File: src/rtl/cpu_pkg.sv
// Shared CPU definitions: memory widths, arbiter state encoding and requester indices.
package cpu_pkg;

    localparam int DATA_W = 19;
    localparam int ADDR_W = 19;

    localparam logic REQ_LS = 1'b0;
    localparam logic REQ_IF = 1'b1;

    typedef enum logic [1:0] {
        IDLE  = 2'd0,
        ISSUE = 2'd1,
        WAIT  = 2'd2,
        DONE  = 2'd3
    } arb_state_t;

endpackage

File: src/rtl/mem_port_arbiter_pick.sv
// Combinational winner selection between the load/store and fetch requesters.
module arb_pick
    import cpu_pkg::*;
(
    input  logic [1:0] req,
    input  logic       last_gnt,
    input  logic       rr_en,
    output logic       winner,
    output logic       valid
);

    // Tie goes to r0 in fixed mode, or to whoever was not served last in round-robin mode
    always_comb begin
        winner = REQ_LS;
        valid  = |req;
        case (req)
            2'b01: winner = REQ_LS;
            2'b10: winner = REQ_IF;
            2'b11: begin
                if (rr_en) begin
                    winner = ~last_gnt;
                end else begin
                    winner = REQ_LS;
                end
            end
            default: winner = REQ_LS;
        endcase
    end

endmodule

File: src/rtl/mem_port_arbiter.sv
// Two-requester arbiter for the single data-memory port with fixed read latency.
// Define ARB_RR_EN for round-robin tie breaking; otherwise r0 has fixed priority.
module mem_port_arbiter
    import cpu_pkg::*;
#(
    parameter int MEM_LAT = 1
) (
    input  logic              clk,
    input  logic              reset,
    input  logic              r0_req,
    input  logic              r0_we,
    input  logic [ADDR_W-1:0] r0_addr,
    input  logic [DATA_W-1:0] r0_wdata,
    output logic              r0_gnt,
    output logic              r0_done,
    output logic [DATA_W-1:0] r0_rdata,
    input  logic              r1_req,
    input  logic              r1_we,
    input  logic [ADDR_W-1:0] r1_addr,
    input  logic [DATA_W-1:0] r1_wdata,
    output logic              r1_gnt,
    output logic              r1_done,
    output logic [DATA_W-1:0] r1_rdata,
    output logic              mem_en,
    output logic              mem_write,
    output logic [ADDR_W-1:0] mem_address,
    output logic [DATA_W-1:0] mem_data_out,
    input  logic [DATA_W-1:0] mem_data_in
);

    localparam logic [3:0] LAT_LOAD = 4'(MEM_LAT - 1);

`ifdef ARB_RR_EN
    localparam logic RR_EN = 1'b1;
`else
    localparam logic RR_EN = 1'b0;
`endif

    arb_state_t        state_r;
    arb_state_t        state_nx_s;
    logic [3:0]        lat_cnt_r;
    logic [3:0]        lat_cnt_nx_s;
    logic              last_gnt_r;
    logic              win_r;
    logic              pick_winner_s;
    logic              pick_valid_s;
    logic              grant_s;
    logic              capture_s;
    logic              done_set_s;
    logic              sel_we_s;
    logic [ADDR_W-1:0] sel_addr_s;
    logic [DATA_W-1:0] sel_wdata_s;

    arb_pick u_pick (
        .req      ({r1_req, r0_req}),
        .last_gnt (last_gnt_r),
        .rr_en    (RR_EN),
        .winner   (pick_winner_s),
        .valid    (pick_valid_s)
    );

    // Route the arbitration winner's request fields toward the memory registers
    always_comb begin
        if (pick_winner_s == REQ_IF) begin
            sel_we_s    = r1_we;
            sel_addr_s  = r1_addr;
            sel_wdata_s = r1_wdata;
        end else begin
            sel_we_s    = r0_we;
            sel_addr_s  = r0_addr;
            sel_wdata_s = r0_wdata;
        end
    end

    // Next-state logic; reads always spend MEM_LAT cycles in WAIT so the sample lands MEM_LAT cycles after ISSUE
    always_comb begin
        state_nx_s   = state_r;
        lat_cnt_nx_s = lat_cnt_r;
        grant_s      = 1'b0;
        capture_s    = 1'b0;
        done_set_s   = 1'b0;
        case (state_r)
            IDLE: begin
                if (pick_valid_s) begin
                    grant_s    = 1'b1;
                    state_nx_s = ISSUE;
                end else begin
                    state_nx_s = IDLE;
                end
            end
            ISSUE: begin
                if (mem_write) begin
                    done_set_s = 1'b1;
                    state_nx_s = DONE;
                end else begin
                    lat_cnt_nx_s = LAT_LOAD;
                    state_nx_s   = WAIT;
                end
            end
            WAIT: begin
                if (lat_cnt_r == 4'd0) begin
                    capture_s  = 1'b1;
                    done_set_s = 1'b1;
                    state_nx_s = DONE;
                end else begin
                    lat_cnt_nx_s = lat_cnt_r - 4'd1;
                end
            end
            DONE:    state_nx_s = IDLE;
            default: state_nx_s = IDLE;
        endcase
    end

    // State and latency counter registers
    always_ff @(posedge clk or negedge reset) begin
        if (!reset) begin
            state_r   <= IDLE;
            lat_cnt_r <= 4'd0;
        end else begin
            state_r   <= state_nx_s;
            lat_cnt_r <= lat_cnt_nx_s;
        end
    end

    // Memory-side strobes, grant pulses and arbitration history
    always_ff @(posedge clk or negedge reset) begin
        if (!reset) begin
            mem_en       <= 1'b0;
            mem_write    <= 1'b0;
            mem_address  <= {ADDR_W{1'b0}};
            mem_data_out <= {DATA_W{1'b0}};
            r0_gnt       <= 1'b0;
            r1_gnt       <= 1'b0;
            win_r        <= REQ_LS;
            last_gnt_r   <= 1'b1;
        end else begin
            mem_en    <= grant_s;
            mem_write <= grant_s & sel_we_s;
            r0_gnt    <= grant_s & (pick_winner_s == REQ_LS);
            r1_gnt    <= grant_s & (pick_winner_s == REQ_IF);
            if (grant_s) begin
                mem_address  <= sel_addr_s;
                mem_data_out <= sel_wdata_s;
                win_r        <= pick_winner_s;
                last_gnt_r   <= pick_winner_s;
            end
        end
    end

    // Completion pulses and per-requester read data
    always_ff @(posedge clk or negedge reset) begin
        if (!reset) begin
            r0_done  <= 1'b0;
            r1_done  <= 1'b0;
            r0_rdata <= {DATA_W{1'b0}};
            r1_rdata <= {DATA_W{1'b0}};
        end else begin
            r0_done <= done_set_s & (win_r == REQ_LS);
            r1_done <= done_set_s & (win_r == REQ_IF);
            if (capture_s) begin
                if (win_r == REQ_IF) begin
                    r1_rdata <= mem_data_in;
                end else begin
                    r0_rdata <= mem_data_in;
                end
            end
        end
    end

endmodule
File: config.mk
export PLATFORM = asap7
export DESIGN_NAME = mem_port_arbiter
export DESIGN_NICKNAME = d
export VERILOG_FILES = /design/src/rtl/cpu_pkg.sv /design/src/rtl/mem_port_arbiter_pick.sv /design/src/rtl/mem_port_arbiter.sv
export SDC_FILE = /design/constraint.sdc
export NUM_CORES = 1
export LEC_CHECK = 0
export BUFFER_PORTS_ARGS = -buffer_cell BUFx2_ASAP7_75t_R
export CORE_MARGIN = 1.2
export CORE_UTILIZATION = 55
export CORNER = WC
export DETAILED_ROUTE_END_ITERATION = 8
export HOLD_SLACK_MARGIN = 5.0
export PLACE_DENSITY = 0.86
export RECOVER_POWER = 50
export SETUP_SLACK_MARGIN = 10.0
export SYNTH_ARGS = -nofsm -noshare
export SYNTH_HDL_FRONTEND = slang
export SYNTH_SLANG_ARGS = --single-unit
File: constraint.sdc
# times in ps, capacitances in fF
create_clock -name clk -period 1050 [get_ports clk]
set_input_delay 52.5 -clock clk [delete_from_list [all_inputs] [get_ports clk]]
set_output_delay 52.5 -clock clk [all_outputs]
set_load 2 [all_outputs]
==> results.md, run 1 <==
- Status: complete, but fails checks
- Failing checks: max-slew violations
- DRT antenna net count: 0
- Max-cap violations: 0
- Setup Viol. Count Final: 0
- CP Max Fanout: 34
- DRT M2 WL: 506 microns
- Reg2reg end: r1_rdata[3]
- Clock Tree Root: BUFx4
- Internal power: 263 uW
- Area grow syn2layout: 31.2%
- Clk slew on worst S/H paths: 39 ps
- DRT iter0 DRCs: 138
- Pin count of the biggest net entering global routing: 78
- Syn_area_per_cell: 0.138 sq um
- Placed cell areas: 82.3 sq um
- Fillers: 593
- WL M3: 670 microns
- Detail Placement HPWL: 1120 microns
- Skew-Pair Late Insertion Delay: 92 ps
- Switching Share: 36.9%
- Port bufs: 182
- Die height: 13.3 microns
- Cell Area, Synth: 65.2 sq um
- Most frequent cells in the layout: BUFx2 (209), DFFASRHQNx1 (89), TIEHIx1 (89)
- HP Start: r0_we
- Fin nets: 853
- Psw: 154 uW
- Via-per-instance ratio: 6.11
- Setup bufs post-CTS: 0
- Setup crit end kind: flop
- Critical path's largest stage delay: 130 ps
- CTS Buffer Depth: 2
- Register area share after synthesis: 51.7%
- Chip Width: 13.3 microns
- Critical Path AT: 574 ps
- Seq cells post-synth: 89
- First-pass GRT wire length: 2380 microns
- Core area: 114 sq um
- TNS Setup: 0 ps
- Fin area: 85.6 sq um
- Sequential share of power: 39.2%
- Startpoint types: flop
- Total number of vias: 5106
- Hold Crit Class: primary input to flop
- Final Power: 418 uW
- Max-slew violations: 55
- IO Pins: 183
- Pleak: 0.765 uW
- All-Layer GR Usage: 10.1%
- Period utilisation layout: 48.4%
- WL M4: 230 microns
- Initial core utilization: 57.4%
- Number of global-route vias before repair: 4969
- CTS tree: done
- Reg2reg setup slack: 542 ps
- RSZ-0062 raised after global routing: no
- Required time worst endpoint: 1116 ps
- Clock Power Share: 11.4%
- Final wirelength: 1480 microns
- Top-area cell type share of the netlist area: 51.7%
- Final clock skew: 5.50 ps
- Share of layout cells above drive strength 1: 41.1%
- Worst setup margin: 542 ps
- Number of distinct library cells after synthesis: 21
- Hold Path Stages: 3
- Wire per inst: 1.77 microns
- CP max-delay cell: DFFASRHQNx1
- Die ar.: 177 sq um
- Peak supply drop: 3650 uV
- First drt pass iteration count: 4
- Critical path cell sequence: INVx1 > OR5x1 > BUFx2 > NAND2x1 > OA21x2
- Final Hold Fails: 0
- Pwr dens: 4880 nW/um^2
- Synth Instances: 474
- Ant. Diodes: 0
- Min Tclk post-route: 508 ps
- Top post-synthesis cells by area: DFFASRHQNx1 (52%), OA21x2 (12%), NAND2x1 (11%)
- Max Freq: 1.97 GHz
- DRC Markers: 0
- Worst R2R Path Depth: 5
- Yosys top cell by area: DFFASRHQNx1
- Slew HR: -17.4%
- Yosys warns: 1
- H-tree depth: 3
- Final RePlAce weighted congestion: 0.567
- GRT overflow: 0
- Worst Setup Path Type: flop to flop
- FP Rows: 39
- Pre-CTS setup slack: 555 ps
- Worst Hold End: mem_write
- Worst reg2reg startpoint: state_r[0]
- Clock sink total: 89
- Most common cell after layout, fill and taps aside: BUFx2
- Number of CTS-inserted buffers: 9
- Comb power frac: 49.4%
- Slew @ Worst Pin: 376 ps
[area by class of cell]
class	instances	area, sq um	area share (%)
clock buffer	11	1.33	1.55
tie	89	3.89	4.55
timing repair buffer	210	15.4	17.9
inverter	89	3.91	4.56
multi-input combinational	264	24.7	28.8
tap	78	2.27	2.66
clock inverter	5	0.437	0.511
sequential	89	33.7	39.4
[worst max-delay path by stage]
| stage | startpoint | endpoint | cells past startpoint |
|---|---|---|---|
| final | state_r[0] | r1_rdata[3] | 5 |
| after global routing | state_r[0] | r1_rdata[3] | 5 |
| after CTS | state_r[0] | r1_rdata[3] | 5 |
| after detailed placement | state_r[0] | r1_rdata[3] | 5 |
| after global placement | state_r[0] | r1_rdata[5] | 5 |
| after floorplan | lat_cnt_r[1] | r0_rdata[7] | 6 |
[through the flow]
| step | std cells | util (%) | hold slack (ps) |
|---|---|---|---|
| floorplan | 562 | - | 24.3 |
| global placement | 797 | 72.3 | 95.0 |
| detailed placement | 797 | 72.3 | 95.1 |
| CTS | 834 | 75.2 | 11.0 |
| global route | 835 | 75.3 | 8.96 |
| finish | 835 | 75.3 | 14.0 |
[Yosys cell counts]
master / number
AOI211x1: 1
TIEHIx1: 1
AND2x2: 3
NAND3x1: 1
BUFx2: 21
AOI21x1: 1
XOR2x2: 1
OR5x1: 2
OR3x1: 5
INVx1: 89
AO21x1: 40
BUFx12f: 2
DFFASRHQNx1: 89
BUFx3: 6
AND4x1: 2
NAND2x1: 81
OR2x2: 1
OA21x2: 79
BUFx6f: 2
AND3x1: 44
OAI21x1: 3
[critical path: cells and delay by family (launching register included)]
family / cells / cell delay (ps)
AOI/OAI and AO/OA: 1 / 40
and+or+nand+nor: 2 / 147
buffers and inverters: 2 / 148
DFF: 1 / 130
[state kept, by name (all words and copies together) (netlist names), 2 cells and up]
register and cells:
lat_cnt_r 4, mem_address 19, mem_data_out 19, r0_rdata 19, r1_rdata 19, state_r 2
[metal layers]
metal,up-vias,share of wire [%],track usage (%)
M1,1956,-,-
M2,2636,34,22.7
M3,425,45,18.5
M4,87,16,5.88
M5,2,4.8,3.51
M6,0,0,0
M7,-,0,0
[timing repair]
action / CTS / global route
gates resized for setup: 0 / 0
hold buffers: 21 / 1
endpoints found under the hold margin: 92 / 1
[cells by family after synthesis]
group	Yosys count	share of synthesized area, %
xor gates and xnor gates	1	0.246
and+or+nand+nor	139	18.9
other	1	0.0671
buffers and inverters	120	10.4
DFF	89	51.7
AOI/OAI and AO/OA	124	18.7
[power groups by stage]
stage	logic (uW)	registers (uW)	clock network, uW
6_report	206	164	47.4
5_1_grt	218	166	50.0
4_1_cts	208	164	47.8
3_5_place_dp	206	165	0
3_3_place_gp	202	165	0
2_1_floorplan	157	161	0
No activity file was read; power rests on OpenSTA's default activity.
==> run 2, diff against run 1 <==
ABC_AREA = 1   (was default)
CORE_UTILIZATION = 52   (was 55)
PLACE_DENSITY = 0.81   (was 0.86)
clock period = 470 ps   (was 1050 ps; I/O delays follow)
==> run 2 against run 1 <==
Net effect:
- the flow still finishes with violations (max-slew violations)
- combinational power rose by 140%
- clock skew rose by 0.96 ps
- first-iteration DRC count decreased by 57%
- count of clock-buffer cells in the layout is 1 higher
==> results.md, run 2 <==
- Status: complete, but fails checks
- Failing checks: max-slew violations
- Min Tclk post-route: 410 ps (-97.9 ps)
- GRT overflow: 0 (unchanged)
- WL M4: 237 microns (+3.0%)
- Final wirelength: 1620 microns (+9.5%)
- Fillers: 611 (+3.0%)
- Max Freq: 2.44 GHz (+24%)
- Top post-synthesis cells by area: DFFASRHQNx1 (48%), OAI21x1 (20%), INVx1 (9.0%)
- DRC Markers: 0 (unchanged)
- Core area: 132 sq um (+16%)
- Critical path's largest stage delay: 135 ps (+5 ps)
- Top-count cell post-synth: INVx1
- Die ar.: 198 sq um (+12%)
- Wire per inst: 1.61 microns (-9.3%)
- Max-cap violations: 0 (unchanged)
- Layout Utilization: 75.3% (about the same)
- Setup crit end kind: flop
- Clock Tree Root: BUFx4
- Detail Placement HPWL: 1180 microns (+5.0%)
- WL M3: 784 microns (+17%)
- Post-synth ARST share: 100% (unchanged)
- Number of CTS-inserted buffers: 9 (unchanged)
- Worst R2R Path Depth: 6 (+1)
- Fin nets: 1020 (+20%)
- Most frequent cells in the layout: BUFx2 (315), INVx1 (144), OAI21x1 (119)
- IO Pins: 183 (unchanged)
- Period utilisation layout: 87.3% (+39 points)
- Peak supply drop: 3420 uV (-6.1%)
- Critical Path AT: 468 ps (-106 ps)
- Final Hold Fails: 0 (unchanged)
- Yosys top cell by area: DFFASRHQNx1
- Port bufs: 182 (unchanged)
- Setup Viol. Count Final: 0 (unchanged)
- Cell Area, Synth: 70.8 sq um (+8.5%)
- First-pass GRT wire length: 2660 microns (+12%)
- CP max-delay cell: DFFASRHQNx1
- Initial core utilization: 53.8% (-3.6 points)
- Slew @ Worst Pin: 404 ps (+28.7 ps)
- First drt pass iteration count: 3 (-1)
- Setup bufs post-CTS: 0 (unchanged)
- Clk slew on worst S/H paths: 40 ps (about the same)
- Seq cells post-synth: 89 (unchanged)
- Most common cell after layout, fill and taps aside: BUFx2
- Pleak: 0.909 uW (+19%)
- Final clock skew: 6.46 ps (+0.959 ps)
- Total number of vias: 5772 (+13%)
- Top cells by instance count after synthesis: INVx1 (145), OAI21x1 (119), DFFASRHQNx1 (89)
- Syn_area_per_cell: 0.134 sq um (-2.8%)
- Pre-CTS setup slack: 66.4 ps (-489 ps)
- Critical path cell sequence: NAND2x2 > NOR2x2 > NAND2x2 > BUFx2 > OAI21x1 > OAI21x1
- Clock sink total: 89 (unchanged)
- CTS Buffer Depth: 2 (unchanged)
- Startpoint types: flop
- Top-area cell type share of the netlist area: 47.7% (-4.0 points)
- Slew HR: -26.4% (-9.0 points)
- Area grow syn2layout: 40.0%
- FP Rows: 42 (+7.7%)
- Hold Crit Class: primary input to flop
- Share of layout cells above drive strength 1: 37.9% (-3.2 points)
- Number of distinct library cells after synthesis: 25 (+19%)
- Die height: 14.1 microns (+5.8%)
- Required time worst endpoint: 528 ps (-588 ps)
- All-Layer GR Usage: 10.4% (+0.22 points)
- Skew-Pair Late Insertion Delay: 92 ps (about the same)
- Register area share after synthesis: 47.7% (-4.0 points)
- Worst Setup Path Type: flop to flop
- Hold Path Stages: 5 (+2)
- Max-slew violations: 62 (+13%)
- Pwr dens: 9300 nW/um^2 (+91%)
- Yosys warns: 1 (unchanged)
- Pin count of the biggest net entering global routing: 62 (-21%)
- CTS tree: done
- RSZ-0062 raised after global routing: no
- Reg2reg setup slack: 60 ps (-482 ps)
- Worst setup margin: 59.9 ps (-482 ps)
- Number of global-route vias before repair: 5736 (+15%)
- Chip Width: 14.1 microns (+5.8%)
- Via-per-instance ratio: 5.73 (-6.4%)
- CP Max Fanout: 18 (-47%)
- Ant. Diodes: 0 (unchanged)
- DRT iter0 DRCs: 60 (-57%)
- Synth Flop Type: DFFASRHQNx1
- DRT M2 WL: 520 microns (+2.8%)
- CTS Hold Bufs: 126 (+500%)
- Final RePlAce weighted congestion: 0.534 (-5.9%)
- TNS Setup: 0 ps (unchanged)
- DRT antenna net count: 0 (unchanged)
- H-tree depth: 3 (unchanged)
- Synth Instances: 529 (+12%)
run 2: cell count changes in the layout (fill, tap and decap cells not counted), sizes merged, moves of 43 or more:
| cell | delta |
|---|---|
| OAI21 | +116 |
| NOR2 | +45 |
| AND3 | -43 |
| OA21 | -79 |
| INV | +55 |
| BUF | +112 |
run 2: power by group:
group	internal, uW	switching [uW]
clock	39.1	57.0
combinational	208	288
sequential	286	42.0
total	533	387
run 2: cell families (layout without fill, tap and decap cells):
kind of cell / count (synthesis) / in the layout / synth area share, %
AO/OA/AOI/OAI: 164 / 164 / 25.4
XOR/XNOR: 2 / 2 / 0.453
buffers and inverters: 175 / 482 / 13.6
flip-flops: 89 / 89 / 47.7
other: 1 / 89 / 0.0618
AND/OR/NAND/NOR: 98 / 98 / 12.8
run 2: through the flow:
stage / power, uW / instance area (sq um) / std cells / hold slack, ps
after global placement: 806 / 88.5 / 866 / 62.9
final: 921 / 99.1 / 1008 / 10.9
after CTS: 926 / 99.4 / 1008 / 7.19
after detailed placement: 816 / 88.5 / 866 / 63.9
after global routing: 963 / 99.1 / 1008 / 6.30
after floorplan: 695 / 74.6 / 617 / -4.75
run 2: worst paths after layout:
| path | from | endpoint |
|---|---|---|
| min in group asynchronous | reset | r1_rdata[14] |
| max in group asynchronous | reset | mem_address[0] |
| hold / removal | mem_data_in[3] | r1_rdata[3] |
| hold reg to reg | lat_cnt_r[3] | lat_cnt_r[3] |
| setup reg to reg | lat_cnt_r[1] | r1_rdata[12] |
| setup / recovery | lat_cnt_r[1] | r1_rdata[12] |
run 2: routing by layer:
metal / up-vias / GRT usage (%) / share of wire, %
M6: 0 / 0 / 0
M4: 86 / 5.44 / 15
M3: 406 / 21.1 / 48
M1: 2274 / - / -
M5: 0 / 3.60 / 4.8
M2: 3006 / 20.8 / 32
M7: - / 0 / 0
run 2: final cells by class:
type	count	area (sq um)	share of cell area [%]
tie cells	89	3.89	3.93
inverters	145	6.36	6.42
flip-flops and latches	89	33.7	34.0
clock buffers	12	1.24	1.25
clock inverters	4	0.335	0.338
well taps	84	2.45	2.47
repair buffers	321	23.8	24.0
multi-input cells	264	27.3	27.5
run 2: critical path: cells and delay by family (launching register included):
kind / cells / cell delay, ps
compound gates: 2 / 54
buf+inv: 1 / 87
flops: 1 / 135
simple gates: 3 / 94
==> run 3, diff against run 2 <==
CORE_UTILIZATION = 55   (was 52)
PLACE_DENSITY = 0.85   (was 0.81)
clock period = 490 ps   (was 470 ps; I/O delays follow)
==> run 3 against run 2 <==
Net effect:
- the flow still finishes with violations (max-slew violations)
- flip-flop and latch count stayed put
- combinational power is 4.6% lower
- via count is 0.54% higher
- critical endpoint is now r1_rdata[13]
==> results.md, run 3 (synthesis results as in run 2) <==
- CTS Hold Bufs: 122 (-3.2%)
- Core area: 125 sq um (-5.1%)
- Most frequent cells in the layout: BUFx2 (313), INVx1 (144), OAI21x1 (119)
- First-pass GRT wire length: 2690 microns (+1.2%)
- Pre-CTS setup slack: 68.3 ps (+1.90 ps)
- Hold Slack: 12.6 ps (+1.78 ps)
- CTS Buffer Depth: 2 (unchanged)
- CTS tree: done
- Setup crit start: lat_cnt_r[1]
- Peak supply drop: 6840 uV (+100%)
- Die height: 13.7 microns (-2.3%)
- Switching Share: 41.7% (-0.28 points)
- Clk slew on worst S/H paths: 40 ps (about the same)
- Startpoint types: flop
- Failing checks: max-slew violations
- Fin nets: 1015 (-0.49%)
- Chip Width: 13.7 microns (-2.3%)
- Port bufs: 182 (unchanged)
- Initial core utilization: 56.6% (+2.9 points)
- Internal power: 514 uW (-3.6%)
- Slew HR: -20.0% (+6.4 points)
- TNS Setup: 0 ps (unchanged)
- Number of global-route vias before repair: 5592 (-2.5%)
- Period utilisation layout: 88.0% (+0.72 points)
- Min Tclk post-route: 431 ps (+21.0 ps)
- Critical path cell sequence: NAND2x2 > NOR2x2 > NAND2x2 > BUFx6f > OAI21x1 > OAI21x1
- CP max-delay cell: DFFASRHQNx1
- Die ar.: 189 sq um (-4.5%)
- Comb power frac: 53.6% (-0.3 points)
- FP Rows: 41 (-2.4%)
- IO Pins: 183 (unchanged)
- Required time worst endpoint: 547 ps (+20 ps)
- Multi-input logic area: 27.3 sq um (+0.21%)
- Skew-Pair Late Insertion Delay: 91 ps (about the same)
- Critical Path AT: 488 ps (+21 ps)
- Psw: 369 uW (-4.7%)
- Max Freq: 2.32 GHz (-4.9%)
- DRT antenna net count: 0 (unchanged)
- HP Start: r0_addr[7]
- All-Layer GR Usage: 10.7% (+0.35 points)
- Pin count of the biggest net entering global routing: 58 (-6.5%)
- H-tree depth: 3 (unchanged)
- Number of CTS-inserted buffers: 9 (unchanged)
- Worst setup margin: 58.9 ps (-0.991 ps)
- Total number of vias: 5803 (+0.54%)
- Slew @ Worst Pin: 384 ps (-20.3 ps)
- Setup Viol. Count Final: 0 (unchanged)
- Reg area: 33.7 sq um (unchanged)
- Final clock skew: 5.66 ps (-0.805 ps)
- Area grow syn2layout: 39.4%
- Clock Power Share: 10.7% (+0.3 points)
- Clock sink total: 89 (unchanged)
- Wire per inst: 1.65 microns (+2.6%)
- RSZ-0062 raised after global routing: no
- Ant. Diodes: 0 (unchanged)
- CP Max Fanout: 26 (+8)
- Hold Crit Class: primary input to flop
- First drt pass iteration count: 3 (unchanged)
- Most common cell after layout, fill and taps aside: BUFx2
- Final Power: 884 uW (-4.0%)
- Pleak: 0.901 uW (-0.95%)
- Setup crit end kind: flop
- Max-slew violations: 58 (-6.5%)
- Fillers: 544 (-11%)
- DRC Markers: 0 (unchanged)
- Pwr dens: 8960 nW/um^2 (-3.6%)
- Max-cap violations: 0 (unchanged)
- Worst Setup Path Type: flop to flop
- Share of layout cells above drive strength 1: 37.6% (-0.23 points)
- Setup bufs post-CTS: 0 (unchanged)
- Via-per-instance ratio: 5.80 (+1.2%)
- Status: complete, but fails checks
- Clock Tree Root: BUFx4
- GRT overflow: 0 (unchanged)
- Critical path's largest stage delay: 134 ps (about the same)
- Worst reg2reg startpoint: lat_cnt_r[1]
- Final RePlAce weighted congestion: 0.546 (+2.4%)
- DRT iter0 DRCs: 60 (unchanged)
- Final Hold Fails: 0 (unchanged)
- Detail Placement HPWL: 1180 microns (about the same)
- Sequential share of power: 35.7% (about the same)
- Final wirelength: 1650 microns (+1.9%)
[run 3: cell count changes in the layout (fill, tap and decap cells not counted)]
cell     change
INVx3        +1
INVx4        -3
BUFx3        -1
BUFx8        +1
NAND2x1      -1
BUFx5        +2
BUFx2        -2
NAND2x2      +1
BUFx6f       -3
[run 3: power groups by stage]
stage                     registers (uW)  logic (uW)  clock network [uW]
after floorplan                      315         352                   0
after global routing                 320         501                 100
after CTS                            316         475                95.5
after detailed placement             320         459                   0
after global placement               318         451                   0
final                                316         474                94.8
[run 3: per-stage QoR]
step | util (%) | cells | cell area, sq um
after floorplan | - | 617 | 74.6
after global placement | 70.6 | 863 | 88.3
after detailed placement | 70.6 | 863 | 88.3
after CTS | 79.1 | 1001 | 98.9
after global routing | 78.9 | 1001 | 98.6
final | 78.9 | 1001 | 98.6
[run 3: cell type report]
cell class              instances  area share [%]
well taps                      82            2.42
clock inverters                 2           0.148
multi-input cells             264            27.7
tie cells                      89            3.95
flip-flops and latches         89            34.2
clock buffers                  14            1.51
inverters                     145            6.44
repair buffers                316            23.6
[run 3: routing by layer]
| layer | share of wire, % | global-route usage [%] | wire length, microns |
|---|---|---|---|
| M2 | 33 | 22.5 | 546 |
| M4 | 14 | 5.49 | 237 |
| M6 | 0 | 0 | 0 |
| M7 | 0 | 0 | 0 |
| M5 | 3.9 | 3.36 | 65 |
| M3 | 48 | 21.4 | 799 |
[run 3: worst max-delay path: cells and delay by family (launching register included)]
family          cells  cell delay (ps)
compound gates      2               48
buf+inv             1               73
flops               1              134
simple gates        3              132
[run 3: worst paths after layout]
check                           slack, ps                to  cells after the start
worst max-delay path                   59      r1_rdata[13]                      6
worst min-delay path                   13    mem_address[7]                      5
worst max register to register         59      r1_rdata[13]                      6
worst min register to register         91      lat_cnt_r[3]                      1
max in group asynchronous             310  mem_data_out[14]                      4
min in group asynchronous              52  mem_data_out[12]                      4
